### config.mk
export PLATFORM = ihp-sg13g2
export DESIGN_NAME = cmn_rst_seq_flat
export DESIGN_NICKNAME = d
export VERILOG_FILES = /design/src/rtl/cmn_rst_seq_if.sv /design/src/rtl/cmn_rst_seq.sv /design/src/flat_wrapper.sv
export SDC_FILE = /design/constraint.sdc
export NUM_CORES = 1
export LEC_CHECK = 0
export ABC_CLOCK_PERIOD_IN_PS = 1400
export BUFFER_PORTS_ARGS = -buffer_cell sg13g2_buf_4
export CAP_MARGIN = 10
export CORE_AREA = 20 20 83 86
export CTS_CLUSTER_SIZE = 7
export DETAILED_ROUTE_END_ITERATION = 6
export DIE_AREA = 0 0 103 106
export GPL_TIMING_DRIVEN = 1
export MAX_ROUTING_LAYER = Metal4
export PLACE_DENSITY_LB_ADDON = 0.12
export SYNTH_ARGS = -nofsm -noshare
export SYNTH_HDL_FRONTEND = slang
export SYNTH_SLANG_ARGS = --single-unit
### constraint.sdc
create_clock -name clk -period 1.4 [get_ports clk]
set_input_delay 0.28 -clock clk [delete_from_list [all_inputs] [get_ports clk]]
set_output_delay 0.28 -clock clk [all_outputs]
set_load 0.02 [all_outputs]
### src/rtl/cmn_rst_seq_if.sv
// Soft-reset request/status bundle between a reset sequencer and its requester.
interface cmn_rst_seq_if;
    logic       req;
    logic       rst_n;
    logic       busy;
    logic       done;
    logic       ack;
    logic [7:0] rst_count;

    modport master (output req, input rst_n, busy, done, ack, rst_count);
    modport slave  (input req, output rst_n, busy, done, ack, rst_count);
endinterface

### src/rtl/cmn_rst_seq.sv
// Reset sequencer: holds rst_n low ASSERT_CYCLES, then settles SETTLE_CYCLES before done.
// Latency: ack/rst_n respond one clk after req is sampled; all outputs registered.
// Backpressure: none; req always accepted, and a req during a sequence restarts the low pulse.
module cmn_rst_seq #(
    parameter int unsigned ASSERT_CYCLES = 16,
    parameter int unsigned SETTLE_CYCLES = 4
) (
    input  logic          clk,
    input  logic          rst,
    cmn_rst_seq_if.slave  bus
);
    typedef enum logic [1:0] {ST_ASSERT, ST_SETTLE, ST_IDLE} state_t;

    localparam logic [7:0] ASSERT_LAST = 8'(ASSERT_CYCLES - 1);
    localparam logic [7:0] SETTLE_LAST = (SETTLE_CYCLES == 0) ? 8'd0 : 8'(SETTLE_CYCLES - 1);
    localparam bit         SKIP_SETTLE = (SETTLE_CYCLES == 0);

    state_t     state_q, state_d;
    logic [7:0] cnt_q, cnt_d;
    logic [7:0] rst_count_q;
    logic       rst_n_q, busy_q, done_q, ack_q;
    logic       done_d, ack_d, inc_d;

    always_comb begin
        state_d = state_q;
        cnt_d   = cnt_q + 8'd1;
        done_d  = 1'b0;
        ack_d   = 1'b0;
        inc_d   = 1'b0;
        case (state_q)
            ST_ASSERT: begin
                // A req here only stretches the pulse; it is not a new reset.
                if (bus.req) begin
                    cnt_d = 8'd0;
                    ack_d = 1'b1;
                end else if (cnt_q == ASSERT_LAST) begin
                    cnt_d = 8'd0;
                    if (SKIP_SETTLE) begin
                        state_d = ST_IDLE;
                        done_d  = 1'b1;
                    end else begin
                        state_d = ST_SETTLE;
                    end
                end
            end
            ST_SETTLE: begin
                if (bus.req) begin
                    state_d = ST_ASSERT;
                    cnt_d   = 8'd0;
                    ack_d   = 1'b1;
                    inc_d   = 1'b1;
                end else if (cnt_q == SETTLE_LAST) begin
                    state_d = ST_IDLE;
                    cnt_d   = 8'd0;
                    done_d  = 1'b1;
                end
            end
            ST_IDLE: begin
                cnt_d = 8'd0;
                if (bus.req) begin
                    state_d = ST_ASSERT;
                    ack_d   = 1'b1;
                    inc_d   = 1'b1;
                end
            end
            default: begin
                state_d = ST_ASSERT;
                cnt_d   = 8'd0;
            end
        endcase
    end

    always_ff @(posedge clk) begin
        if (rst) begin
            state_q     <= ST_ASSERT;
            cnt_q       <= 8'd0;
            rst_n_q     <= 1'b0;
            busy_q      <= 1'b1;
            done_q      <= 1'b0;
            ack_q       <= 1'b0;
            rst_count_q <= 8'd0;
        end else begin
            state_q <= state_d;
            cnt_q   <= cnt_d;
            rst_n_q <= (state_d != ST_ASSERT);
            busy_q  <= (state_d != ST_IDLE);
            done_q  <= done_d;
            ack_q   <= ack_d;
            if (inc_d && (rst_count_q != 8'hFF))
                rst_count_q <= rst_count_q + 8'd1;
        end
    end

    assign bus.rst_n     = rst_n_q;
    assign bus.busy      = busy_q;
    assign bus.done      = done_q;
    assign bus.ack       = ack_q;
    assign bus.rst_count = rst_count_q;
endmodule

### src/flat_wrapper.sv
// flat-port wrapper written by rule: the top's interface ports become plain ports
module cmn_rst_seq_flat 
#(
    parameter int unsigned ASSERT_CYCLES = 16,
    parameter int unsigned SETTLE_CYCLES = 4
)
  (clk, rst, bus_req, bus_rst_n, bus_busy, bus_done, bus_ack, bus_rst_count);
  cmn_rst_seq_if bus_i ();
  input  logic clk;
  input  logic rst;
  input wire logic [$bits(bus_i.req)-1:0] bus_req;
  output wire logic [$bits(bus_i.rst_n)-1:0] bus_rst_n;
  output wire logic [$bits(bus_i.busy)-1:0] bus_busy;
  output wire logic [$bits(bus_i.done)-1:0] bus_done;
  output wire logic [$bits(bus_i.ack)-1:0] bus_ack;
  output wire logic [$bits(bus_i.rst_count)-1:0] bus_rst_count;
  assign bus_i.req = bus_req;
  assign bus_rst_n = bus_i.rst_n;
  assign bus_busy = bus_i.busy;
  assign bus_done = bus_i.done;
  assign bus_ack = bus_i.ack;
  assign bus_rst_count = bus_i.rst_count;
  cmn_rst_seq #(.ASSERT_CYCLES(ASSERT_CYCLES), .SETTLE_CYCLES(SETTLE_CYCLES)) u_core (.clk(clk), .rst(rst), .bus(bus_i));
endmodule
# Word level (Yosys, flattened, before mapping)
# Index checks and enable logic that the tools add are counted.
totals:
  register_bits: 22
  word_cells: 38
classes:
  addsub: 2
  n_eq_ne: 6
  n_mux: 14
  n_bitwise: 2
  n_reduce_logical: 7
ops:
  columns: ["op", "n"]
  rows:
  - ["2-to-1 mux 8 bit", 4]
  - ["adder 8 x 1 -> 8 bit (second input constant)", 2]
  - ["case mux 8 bit (2 select lines)", 1]
  - ["2-to-1 mux 2 bit", 5]
  - ["equality test 8 x 2 -> 1 bit (second input constant)", 1]
  - ["equality test 8 x 4 -> 1 bit (second input constant)", 1]
  - ["!= test 8 bit (second input constant)", 1]
  - ["case mux 2 bit (3 select lines)", 1]
  - ["OR reduction 3 bit", 2]
  - ["OR reduction 2 bit", 2]
  - ["2-to-1 mux 1 bit", 3]
  - ["equality test 2 x 1 -> 1 bit (second input constant)", 1]
  - ["equality test 2 bit (second input constant)", 1]
  - ["logical NOT 2 bit", 1]
  - ["!= test 2 bit (second input constant)", 1]
  - ["inverter 1 bit", 2]
  - ["nonzero test 2 bit", 1]
  - ["logical AND 1 bit", 1]

# Logic depth before layout (Yosys ltp)
# Gate-level depths: netlist of run 1.
logic_depth:
  ltp_word: 5
  depth_mapped: 5

# Worst setup path after synthesis of run 1
# No wires, ideal clock.
synth_path:
  kind: "register -> register"
  start: "register u_core.rst_count_q[0], in the netlist u_core.bus.rst_count[0]"
  end: "register u_core.rst_count_q[5], in the netlist u_core.bus.rst_count[5]"
  arrival_ns: 0.831
  required_ns: 1.284
  slack_ns: 0.453
  path_stages_with_launch: 5
  period_less_slack_ns: 0.947
  path_cell_list: "dfrbpq_1 > and4_1 > nand4_1 > mux2_1 > and2_1"
synth_between:
  elab_chain_cells: 2
  elab_cells_between_ends: 3
synth_rtl:
  columns: ["element", "line_no", "source"]
  rows:
  - ["start, declared", "cmn_rst_seq.sv:20", "logic [7:0] rst_count_q;"]
  - ["start signal, assigned", "cmn_rst_seq.sv:90", "rst_count_q <= rst_count_q + 8'd1;"]
  - ["branches (longest 2 deep; another with adder 8 x 1 -> 8 bit)", null, null]
# Parallel ways; which one is timed is not known.
# A chain may end at the register's enable or synchronous reset.

# Final worst setup path of run 1
layout_path:
  start: "register u_core.state_q[0]"
  end: "register u_core.rst_count_q[2], in the netlist u_core.bus.rst_count[2]"
layout_between:
  elab_chain_cells: 4
  elab_cells_between_ends: 5
layout_rtl:
  columns: ["element", "line_no", "source"]
  rows:
  - ["start, declared", "cmn_rst_seq.sv:18", "state_t state_q, state_d;"]
  - ["start signal, assigned", "cmn_rst_seq.sv:83", "state_q <= state_d;"]
  - ["equality test 2 x 1 -> 1 bit / equality test 2 bit (equally long branches)", "cmn_rst_seq.sv:30", "case (state_q)"]
  - ["OR reduction 2 bit (no line) *", null, null]
  - ["2-to-1 mux 1 bit *", null, null]
  - ["logical AND 1 bit *", "cmn_rst_seq.sv:89", "if (inc_d && (rst_count_q != 8'hFF))"]
# Every way passes the cells marked *; elsewhere a longest branch is shown, timed or not.

==> impl_metrics.json, run 1 <==
{
  "yosysWarnings": 1,
  "worstPathArrival_ns": 1.12,
  "syn_to_final_growth_pct": 20.8,
  "clock_latency_ns": 0.19,
  "p_leak_nw": 100,
  "tightest_slew_ns": 0.244,
  "tritoncts": "done",
  "finalMaxSlewViolations": 0,
  "netlist_instances": 107,
  "grt_pass1_wl_microns": 4900,
  "worst-setup-path-type": "register to register",
  "drive_above_1_share": 0.142,
  "antenna_found_initial": 0,
  "setup-violations-final": 0,
  "drv_fanout": 0,
  "synth_area_leaders": "dfrbpq_1 56%, xor2_1 4.5%, nor2_1 4.2%",
  "cts.clk_slew.worst_paths_ns": 0.06,
  "multi_input_area_sq_um": 787,
  "combPwrFrac": 0.022,
  "synth_top_area_share": 0.560,
  "synth_flop_cell": "dfrbpq_1",
  "grt_start_max_net_pins": 8,
  "drc": 0,
  "finalPower_mw": 1.07,
  "status": "finished, final reports clean",
  "switching_share": 0.134,
  "vias": 828,
  "dpl_cell_area_sq_um": 2270,
  "finalHoldViolations": 0,
  "slew_headroom": 0.903,
  "initial_core_util": 0.510,
  "synth_comb_area_leader": "simple AND/OR/NAND/NOR gates",
  "cts_root_buffer": "buf_2",
  "grt_overflow": 0,
  "switchingPower_mw": 0.143,
  "design.core.area_sq_um": 3770,
  "first_pass_iters": 4,
  "ys_seq_area_frac": 0.560,
  "grt_pass1_vias": 847,
  "rsz0062_at_grt": "false",
  "cts_setup_buffers": 0,
  "drv_cap": 0,
  "cp_max_fo": 6,
  "fin_setup_tns_ns": 0,
  "ios": 15,
  "ys_ff_latch": 22,
  "fin_cells": 148,
  "crit_path_start_kind": "register",
  "synth_cell_types": 27,
  "antenna_left": 0,
  "finClkSkew_ns": 0.00721,
  "cts_buffer_depth": 2,
  "p_per_area_nw_per_um2": 460,
  "fill_cells": 198,
  "taps": 0,
  "p_seq_frac": 0.791,
  "grt_use_total": 0.0574,
  "worst_setup_path_end_kind": "register",
  "die-area_sq_um": 10900,
  "p_int_mw": 0.926,
  "crit_required_ns": 1.45,
  "cp_slowest_cell": "xor2_1",
  "avgSynthCellArea_sq_um": 18.0,
  "wl_microns": 2980,
  "nNetsFinal": 151,
  "synth_area_sq_um": 1920,
  "rows": 16,
  "drtIter0Drc": 36,
  "ff_latch_area_sq_um": 1080,
  "die_x_microns": 103,
  "h-tree-depth": 2,
  "period_share": 0.768,
  "dp_hpwl_microns": 2300,
  "gp_congestion": 0.598,
  "critical-path-top-delay-family": "simple AND/OR/NAND/NOR gates",
  "power_frac_clock": 0.187,
  "port_buffers": 14,
  "antenna_cells": 0,
  "path_cells": "xor2_1, and2_1, a21oi_1, nor3_1",
  "max_stage_delay_ns": 0.27,
  "fin_area_sq_um": 2320,
  "cts_num_sinks": 22,
  "dp.cells": 141,
  "path_buf_inv": 0,
  "timing.fmax_ghz": 0.930,
  "cts-hold-fix-buffers": 0,
  "hold_path_class": "input pin to register",
  "synth_xor_area_frac": 0.0528,
  "post_synth_and_or_nand_nor_area_fraction": 0.256,
  "finalCriticalPeriod_ns": 1.08,
  "die_h_microns": 106,
  "yosys.area.top_type": "dfrbpq_1",
  "post_cts_resized": 0,
  "ir_worst_vdd_uv": 2200,
  "muxShareOfSynthArea": 0.0189,
  "vias_per_cell": 5.59,
  "cts_inserted_buffers": 5,
  "synth_compound_area_frac": 0.0821,
  "wl_per_cell_microns": 20.1
}
final cells by class:
cell class                 count  share of cell area
clock buffer                   5              0.0195
multi-input combinational     76               0.339
sequential                    22               0.464
clock inverter                 2             0.00468
timing repair buffer          15              0.0906
inverter                       6              0.0141
tie                           22              0.0687
worst paths after layout:
check,from,endpoint,slack [ns],cells after the start
setup / recovery,u_core.state_q[0]$_SDFF_PP0_,u_core.bus.rst_count[2]$_SDFFE_PP0P_,0.32,4
hold / removal,rst,u_core.bus.rst_count[7]$_SDFFE_PP0P_,0.24,2
setup reg to reg,u_core.state_q[0]$_SDFF_PP0_,u_core.bus.rst_count[2]$_SDFFE_PP0P_,0.32,4
hold reg to reg,u_core.cnt_q[0]$_SDFF_PP0_,u_core.cnt_q[0]$_SDFF_PP0_,0.32,1
metrics by stage:
stage          hold WS [ns]  setup slack, ns  utilization
6_report              0.238            0.325        0.616
2_1_floorplan         0.279            0.453            -
5_1_grt               0.222            0.195        0.616
3_3_place_gp          0.303            0.342        0.601
3_5_place_dp          0.304            0.291        0.601
4_1_cts               0.232            0.318        0.616
cells in the final DEF (no fill, tap or decap), types with 5 or more instances in the layout:
| cell type | instances |
|---|---|
| dfrbpq_1 | 22 |
| inv_1 | 8 |
| nand4_1 | 7 |
| and2_1 | 6 |
| o21ai_1 | 5 |
| nor2_1 | 11 |
| nand2_1 | 8 |
| tiehi | 22 |
| a21oi_1 | 8 |
| buf_4 | 14 |
| xor2_1 | 6 |
| buf_2 | 5 |
cells in the mapped netlist (2+ instances only):
library cell   n
and4_1         3
and2_1         6
nor3_1         3
o21ai_1        5
nand2_1        8
buf_2          2
a21o_1         2
nand4_1        7
nand3_1        3
dfrbpq_1      22
xor2_1         6
nor2_1        11
a21oi_1        8
or2_1          2
inv_1          6
mux2_1         2
layer usage:
metal / vias up / wire length [microns] / global-route usage
Metal1: 450 / - / -
Metal2: 361 / 1550 / 0.102
Metal3: 17 / 1380 / 0.0668
Metal4: 0 / 46 / 0
Metal5: - / 0 / -
cell families (layout without fill, tap and decap cells):
kind of cell              count (synthesis)  count (layout)
DFF                                      22              22
other                                     1              22
xor gates and xnor gates                  7               7
and+or+nand+nor                          51              51
muxes                                     2               2
buffers and inverters                     8              28
AOI/OAI and AO/OA                        16              16
power by group through the flow:
stage / logic [mW] / clock network (mW) / registers (mW)
final: 0.0239 / 0.199 / 0.845
after global routing: 0.0277 / 0.231 / 0.843
after CTS: 0.0231 / 0.209 / 0.844
after detailed placement: 0.0231 / 0 / 0.861
after global placement: 0.0224 / 0 / 0.861
after floorplan: 0.0132 / 0 / 0.861
state kept, by name, indices dropped and copies added (netlist names):
signal                cells
u_core.cnt_q              8
u_core.bus.rst_count      8
u_core.bus.ack            1
u_core.state_q            2
u_core.bus.busy           1
u_core.bus.rst_n          1
u_core.bus.done           1
Note: power is estimated with default switching activity, not from simulation.
==> run 2: changes to the inputs <==
ABC_AREA = 1   (was unset)
ABC_CLOCK_PERIOD_IN_PS = 1000   (was 1400)
clock period = 1 ns   (was 1.4 ns; I/O delays follow)
==> impl_metrics.json, run 2 <==
{
  "p_leak_nw": 90.2,
  "drv_fanout": 0,
  "period_share": 1.03,
  "drv_cap": 0,
  "status": "finished with violations",
  "clock_latency_ns": 0.21,
  "final_core_util": 0.676,
  "max_stage_delay_ns": 0.22,
  "yosys.area.top_type": "dfrbpq_1",
  "die-area_sq_um": 10900,
  "rsz0062_at_grt": "true",
  "critical_path.startpoint": "u_core.bus.rst_count[1]$_SDFFE_PP0P_",
  "switching_share": 0.144,
  "design.core.area_sq_um": 3770,
  "drive_above_1_share": 0.258,
  "synth.most_common_cell": "dfrbpq_1",
  "antenna_found_initial": 0,
  "reg2regPathDepth": 7,
  "cts_buffer_depth": 2,
  "synth_top_area_share": 0.559,
  "rrSetupSlack_ns": -0.03,
  "cp_slowest_cell": "dfrbpq_2",
  "synth_flop_cell": "dfrbpq_1",
  "rows": 16,
  "timing.fmax_ghz": 0.971,
  "cts_num_sinks": 22,
  "synth_area_leaders": "dfrbpq_1 56%, nand2_1 6.0%, nor2_1 5.3%",
  "antenna_cells": 0,
  "crit_top_cell": "nand2_2",
  "first_pass_iters": 4,
  "nNetsFinal": 185,
  "combPwrFrac": 0.025,
  "antenna_left": 0,
  "critical-path-top-delay-family": "simple AND/OR/NAND/NOR gates",
  "vias_per_cell": 5.02,
  "worstPathArrival_ns": 1.11,
  "yosysWarnings": 1,
  "failed_checks": "setup timing",
  "multi_input_area_sq_um": 767,
  "finalCriticalPeriod_ns": 1.03,
  "crit_path_start_kind": "register",
  "taps": 0,
  "finalMaxSlewViolations": 0,
  "grt_use_total": 0.0604,
  "cp-endpoint": "u_core.bus.rst_count[2]$_SDFFE_PP0P_",
  "path_cells": "nand2_2, nor3_2, nand4_1, buf_2, nand2_2, nand2_1, a21oi_2",
  "rr_endpoint": "u_core.bus.rst_count[2]$_SDFFE_PP0P_",
  "h-tree-depth": 2,
  "initial_core_util": 0.511,
  "synth_cell_types": 21,
  "fill_cells": 182,
  "grt_start_max_net_pins": 9,
  "cp_max_fo": 5,
  "tritoncts": "done",
  "ir_worst_vdd_uv": 3180,
  "tightest_slew_ns": 0.212,
  "min_from": "rst",
  "final_cell_mix": "22 x tiehi, 20 x inv_1, 18 x dfrbpq_1, 15 x buf_1",
  "syn_to_final_growth_pct": 32.3,
  "path_buf_inv": 1,
  "p_int_mw": 1.30,
  "p_per_area_nw_per_um2": 594,
  "slew_headroom": 0.915,
  "grt_overflow": 0,
  "grt_pass1_vias": 931,
  "fin_setup_tns_ns": -0.0427,
  "port_buffers": 14,
  "synth_common_cells": "22 x dfrbpq_1, 18 x inv_1, 16 x nand2_1",
  "avgSynthCellArea_sq_um": 15.8,
  "cts-hold-fix-buffers": 0,
  "netlist_instances": 122,
  "wl_microns": 3110,
  "finalWorstSetupSlack_ns": -0.0303,
  "grt_pass1_wl_microns": 5080,
  "crit_required_ns": 1.08,
  "worst_setup_path_end_kind": "register",
  "die_h_microns": 106,
  "finalHoldViolations": 0,
  "finClkSkew_ns": 0.00957,
  "setup-violations-final": 3,
  "ys_seq_area_frac": 0.559,
  "r2r_start": "u_core.bus.rst_count[1]$_SDFFE_PP0P_",
  "finalPower_mw": 1.52,
  "cts_root_buffer": "buf_2",
  "wl_per_cell_microns": 17.1,
  "die_x_microns": 103,
  "layout_commonest_cell": "tiehi",
  "drc": 0,
  "cts.clk_slew.worst_paths_ns": 0.07,
  "synth_area_sq_um": 1930,
  "vias": 914,
  "ff_latch_area_sq_um": 1090,
  "ys_ff_latch": 22,
  "drtIter0Drc": 38,
  "cts_inserted_buffers": 5,
  "hold_path_class": "input pin to register",
  "gp_congestion": 0.600,
  "dp_hpwl_microns": 2270,
  "power_frac_clock": 0.195,
  "worst-setup-path-type": "register to register",
  "ios": 15,
  "critical_path_cell_count": 7,
  "p_seq_frac": 0.780,
  "switchingPower_mw": 0.218
}
## run 2: changes by cell type after synthesis, sizes merged, moves of 4 or more
cell / before / now
nand2: 8 / 22
inv: 6 / 19
nor3: 3 / 11
and2: 6 / 0
nand4: 7 / 1
nand3: 3 / 8
nor2: 11 / 16
xor2: 6 / 1
o21ai: 5 / 1
## run 2: kinds of logic after synthesis
logic type                synth area share
AOI/OAI and AO/OA                   0.0470
and+or+nand+nor                      0.306
other                              0.00376
DFF                                  0.559
xor gates and xnor gates            0.0226
buffers and inverters               0.0621
## run 2: how the worst min path moves through the flow
stage,end,slack [ns],cells past startpoint
3_5_place_dp,u_core.cnt_q[0]$_SDFF_PP0_,0.30,1
3_3_place_gp,u_core.cnt_q[0]$_SDFF_PP0_,0.27,1
6_report,u_core.bus.rst_count[4]$_SDFFE_PP0P_,0.15,2
2_1_floorplan,u_core.bus.rst_count[2]$_SDFFE_PP0P_,0.25,1
5_1_grt,u_core.bus.rst_count[3]$_SDFFE_PP0P_,0.12,2
4_1_cts,u_core.bus.rst_count[4]$_SDFFE_PP0P_,0.14,2
## run 2: what timing repair did
action	CTS	global route
resized for setup	3	12
setup buffers	3	11
setup endpoints to repair	2	11
pin swaps	2	9
## run 2: per-stage QoR
stage | hold slack (ns) | instances | worst slack [ns] | cell area, sq um
final | 0.150 | 182 | -0.0303 | 2550
after detailed placement | 0.298 | 162 | 0.0116 | 2330
after global routing | 0.120 | 182 | -0.103 | 2550
after global placement | 0.273 | 162 | 0.0184 | 2330
after CTS | 0.140 | 172 | 0.00117 | 2410
after floorplan | 0.253 | 143 | 0.0665 | 2080
## run 2: area by class of cell
cell class,instances,share of cell area
Clock inverter,2,0.00427
Multi-Input combinational cell,79,0.301
Sequential cell,22,0.425
Clock buffer,5,0.0178
Inverter,19,0.0413
Tie cell,22,0.0626
Timing Repair Buffer,33,0.148
## run 2: layer usage
| metal | up-vias | global-route usage | routed length [microns] |
|---|---|---|---|
| Metal1 | 505 | - | - |
| Metal2 | 401 | 0.115 | 1740 |
| Metal3 | 8 | 0.0635 | 1330 |
| Metal4 | 0 | 0.00138 | 36 |
| Metal5 | - | - | 0 |
## run 2: power groups by stage
stage / clock network [mW] / logic (mW) / registers (mW)
2_1_floorplan: 0 / 0.0191 / 1.20
6_report: 0.295 / 0.0378 / 1.18
3_3_place_gp: 0 / 0.0336 / 1.20
3_5_place_dp: 0 / 0.0341 / 1.20
5_1_grt: 0.340 / 0.0438 / 1.18
4_1_cts: 0.307 / 0.0342 / 1.18
==> run 3: changes to the inputs <==
ABC_AREA = unset   (was 1)
CORE_AREA = 24 24 87 90   (was 20 20 83 86)
DIE_AREA = 0 0 111 114   (was 0 0 103 106)
PLACE_DENSITY = 0.72   (was unset)
PLACE_DENSITY_LB_ADDON = unset   (was 0.12)
==> impl_metrics.json, run 3 (same netlist as run 1, synthesis figures left out) <==
{
  "status": "finished, final reports clean",
  "vias": 888,
  "cts_buffer_depth": 2,
  "grt_start_max_net_pins": 8,
  "drc": 0,
  "final_cell_mix": "22 x tiehi, 21 x buf_1, 18 x dfrbpq_1, 14 x buf_4, 11 x nor2_1",
  "finalCriticalPeriod_ns": 0.959,
  "worstPathArrival_ns": 1.04,
  "dp_hpwl_microns": 2490,
  "die-area_sq_um": 12700,
  "grt_pass1_wl_microns": 5490,
  "wl_microns": 3240,
  "finalPower_mw": 1.50,
  "path_buf_inv": 0,
  "rows": 16,
  "setup-violations-final": 0,
  "gp_congestion": 0.608,
  "rrSetupSlack_ns": 0.04,
  "cp_max_fo": 5,
  "antenna_cells": 0,
  "hold_path_class": "input pin to register",
  "path_cells": "and4_2, nand4_1, mux2_1, and2_1",
  "timing.fmax_ghz": 1.04,
  "fill_cells": 198,
  "first_pass_iters": 4,
  "critical-path-top-delay-family": "simple AND/OR/NAND/NOR gates",
  "tritoncts": "done",
  "ios": 15,
  "hold_path_depth": 2,
  "period_share": 0.959,
  "finClkSkew_ns": 0.0103,
  "finalMaxSlewViolations": 0,
  "p_int_mw": 1.30,
  "syn_to_final_growth_pct": 29.4,
  "drv_fanout": 0,
  "die_h_microns": 114,
  "tightest_slew_ns": 0.147,
  "cts.clk_slew.worst_paths_ns": 0.06,
  "ir_worst_vdd_uv": 4060,
  "min_to": "u_core.bus.rst_count[7]$_SDFFE_PP0P_",
  "cp_slowest_cell": "dfrbpq_1",
  "p_leak_nw": 94.0,
  "crit_path_start_kind": "register",
  "antenna_left": 0,
  "power_frac_clock": 0.188,
  "port_buffers": 14,
  "grt_use_total": 0.0545,
  "drive_above_1_share": 0.166,
  "p_per_area_nw_per_um2": 604,
  "critical_path.startpoint": "u_core.bus.rst_count[3]$_SDFFE_PP0P_",
  "initial_core_util": 0.506,
  "antenna_found_initial": 0,
  "nNetsFinal": 172,
  "taps": 0,
  "vias_per_cell": 5.25,
  "finalHoldViolations": 0,
  "design.core.area_sq_um": 3800,
  "reg2regPathDepth": 4,
  "worst-setup-path-type": "register to register",
  "rr_endpoint": "u_core.bus.rst_count[5]$_SDFFE_PP0P_",
  "grt_pass1_vias": 963,
  "dpl_cell_area_sq_um": 2360,
  "switching_share": 0.136,
  "cts_num_sinks": 22,
  "cts_inserted_buffers": 5,
  "slew_headroom": 0.941,
  "crit_required_ns": 1.08,
  "fin_area_sq_um": 2490,
  "cts_root_buffer": "buf_2",
  "worst_setup_path_end_kind": "register",
  "drv_cap": 0,
  "clock_latency_ns": 0.19,
  "combPwrFrac": 0.026,
  "max_stage_delay_ns": 0.23,
  "r2r_start": "u_core.bus.rst_count[3]$_SDFFE_PP0P_",
  "rsz0062_at_grt": "true",
  "min_from": "rst",
  "die_x_microns": 111,
  "grt_overflow": 0,
  "h-tree-depth": 2,
  "layout_commonest_cell": "tiehi",
  "wl_per_cell_microns": 19.2,
  "p_seq_frac": 0.786,
  "switchingPower_mw": 0.205,
  "drtIter0Drc": 55
}
==> run 3: changes by cell type in the layout (fill, tap and decap cells not counted), sizes merged, moves of 6 or more <==
cell,delta
inv,-13
nand4,+6
nand2,-14
and2,+6
nor3,-8
==> run 3: how the worst max path moves through the flow <==
stage	to	slack, ns	cells past startpoint
3_5_place_dp	u_core.bus.busy$_SDFF_PP1_	0.03	4
4_1_cts	u_core.bus.rst_count[5]$_SDFFE_PP0P_	0.01	4
5_1_grt	u_core.state_q[1]$_SDFF_PP0_	-0.05	4
6_report	u_core.bus.rst_count[5]$_SDFFE_PP0P_	0.04	4
2_1_floorplan	u_core.bus.rst_count[5]$_SDFFE_PP0P_	0.05	4
3_3_place_gp	u_core.bus.busy$_SDFF_PP1_	0.05	4
==> run 3: metal layers <==
metal	routed length [microns]	global-route usage	share of wire
Metal4	38	0	0.012
Metal5	0	-	0
Metal2	1860	0.0980	0.57
Metal3	1350	0.0625	0.42
==> run 3: cell type report <==
type / count / area [sq um] / area share
Clock inverter: 2 / 10.9 / 0.00437
Multi-Input combinational cell: 76 / 791 / 0.318
Inverter: 6 / 32.7 / 0.0131
Timing Repair Buffer: 36 / 365 / 0.147
Tie cell: 22 / 160 / 0.0641
Sequential cell: 22 / 1090 / 0.436
Clock buffer: 5 / 45.4 / 0.0182
==> run 3: power groups by stage <==
| stage | registers [mW] | clock network [mW] | logic, mW |
|---|---|---|---|
| floorplan | 1.21 | 0 | 0.0185 |
| global placement | 1.20 | 0 | 0.0364 |
| detailed placement | 1.20 | 0 | 0.0367 |
| CTS | 1.18 | 0.301 | 0.0368 |
| global route | 1.18 | 0.336 | 0.0440 |
| finish | 1.18 | 0.283 | 0.0384 |
==> run 3: metrics by stage <==
| step | setup WS, ns | util | std cells | hold WS (ns) | TNS [ns] |
|---|---|---|---|---|---|
| after global routing | -0.0469 | 0.655 | 169 | 0.137 | -0.0887 |
| after CTS | 0.0135 | 0.638 | 162 | 0.148 | 0 |
| final | 0.0408 | 0.655 | 169 | 0.155 | 0 |
| after detailed placement | 0.0329 | 0.621 | 154 | 0.331 | 0 |
| after global placement | 0.0486 | 0.621 | 154 | 0.331 | 0 |
| after floorplan | 0.0527 | - | 128 | 0.253 | 0 |
==> run 3: what timing repair did <==
action / CTS / global route
pin swaps: 1 / 7
setup endpoints to repair: 2 / 13
setup buffers: 1 / 7
hold buffers: 0 / 0
gates resized for setup: 0 / 6
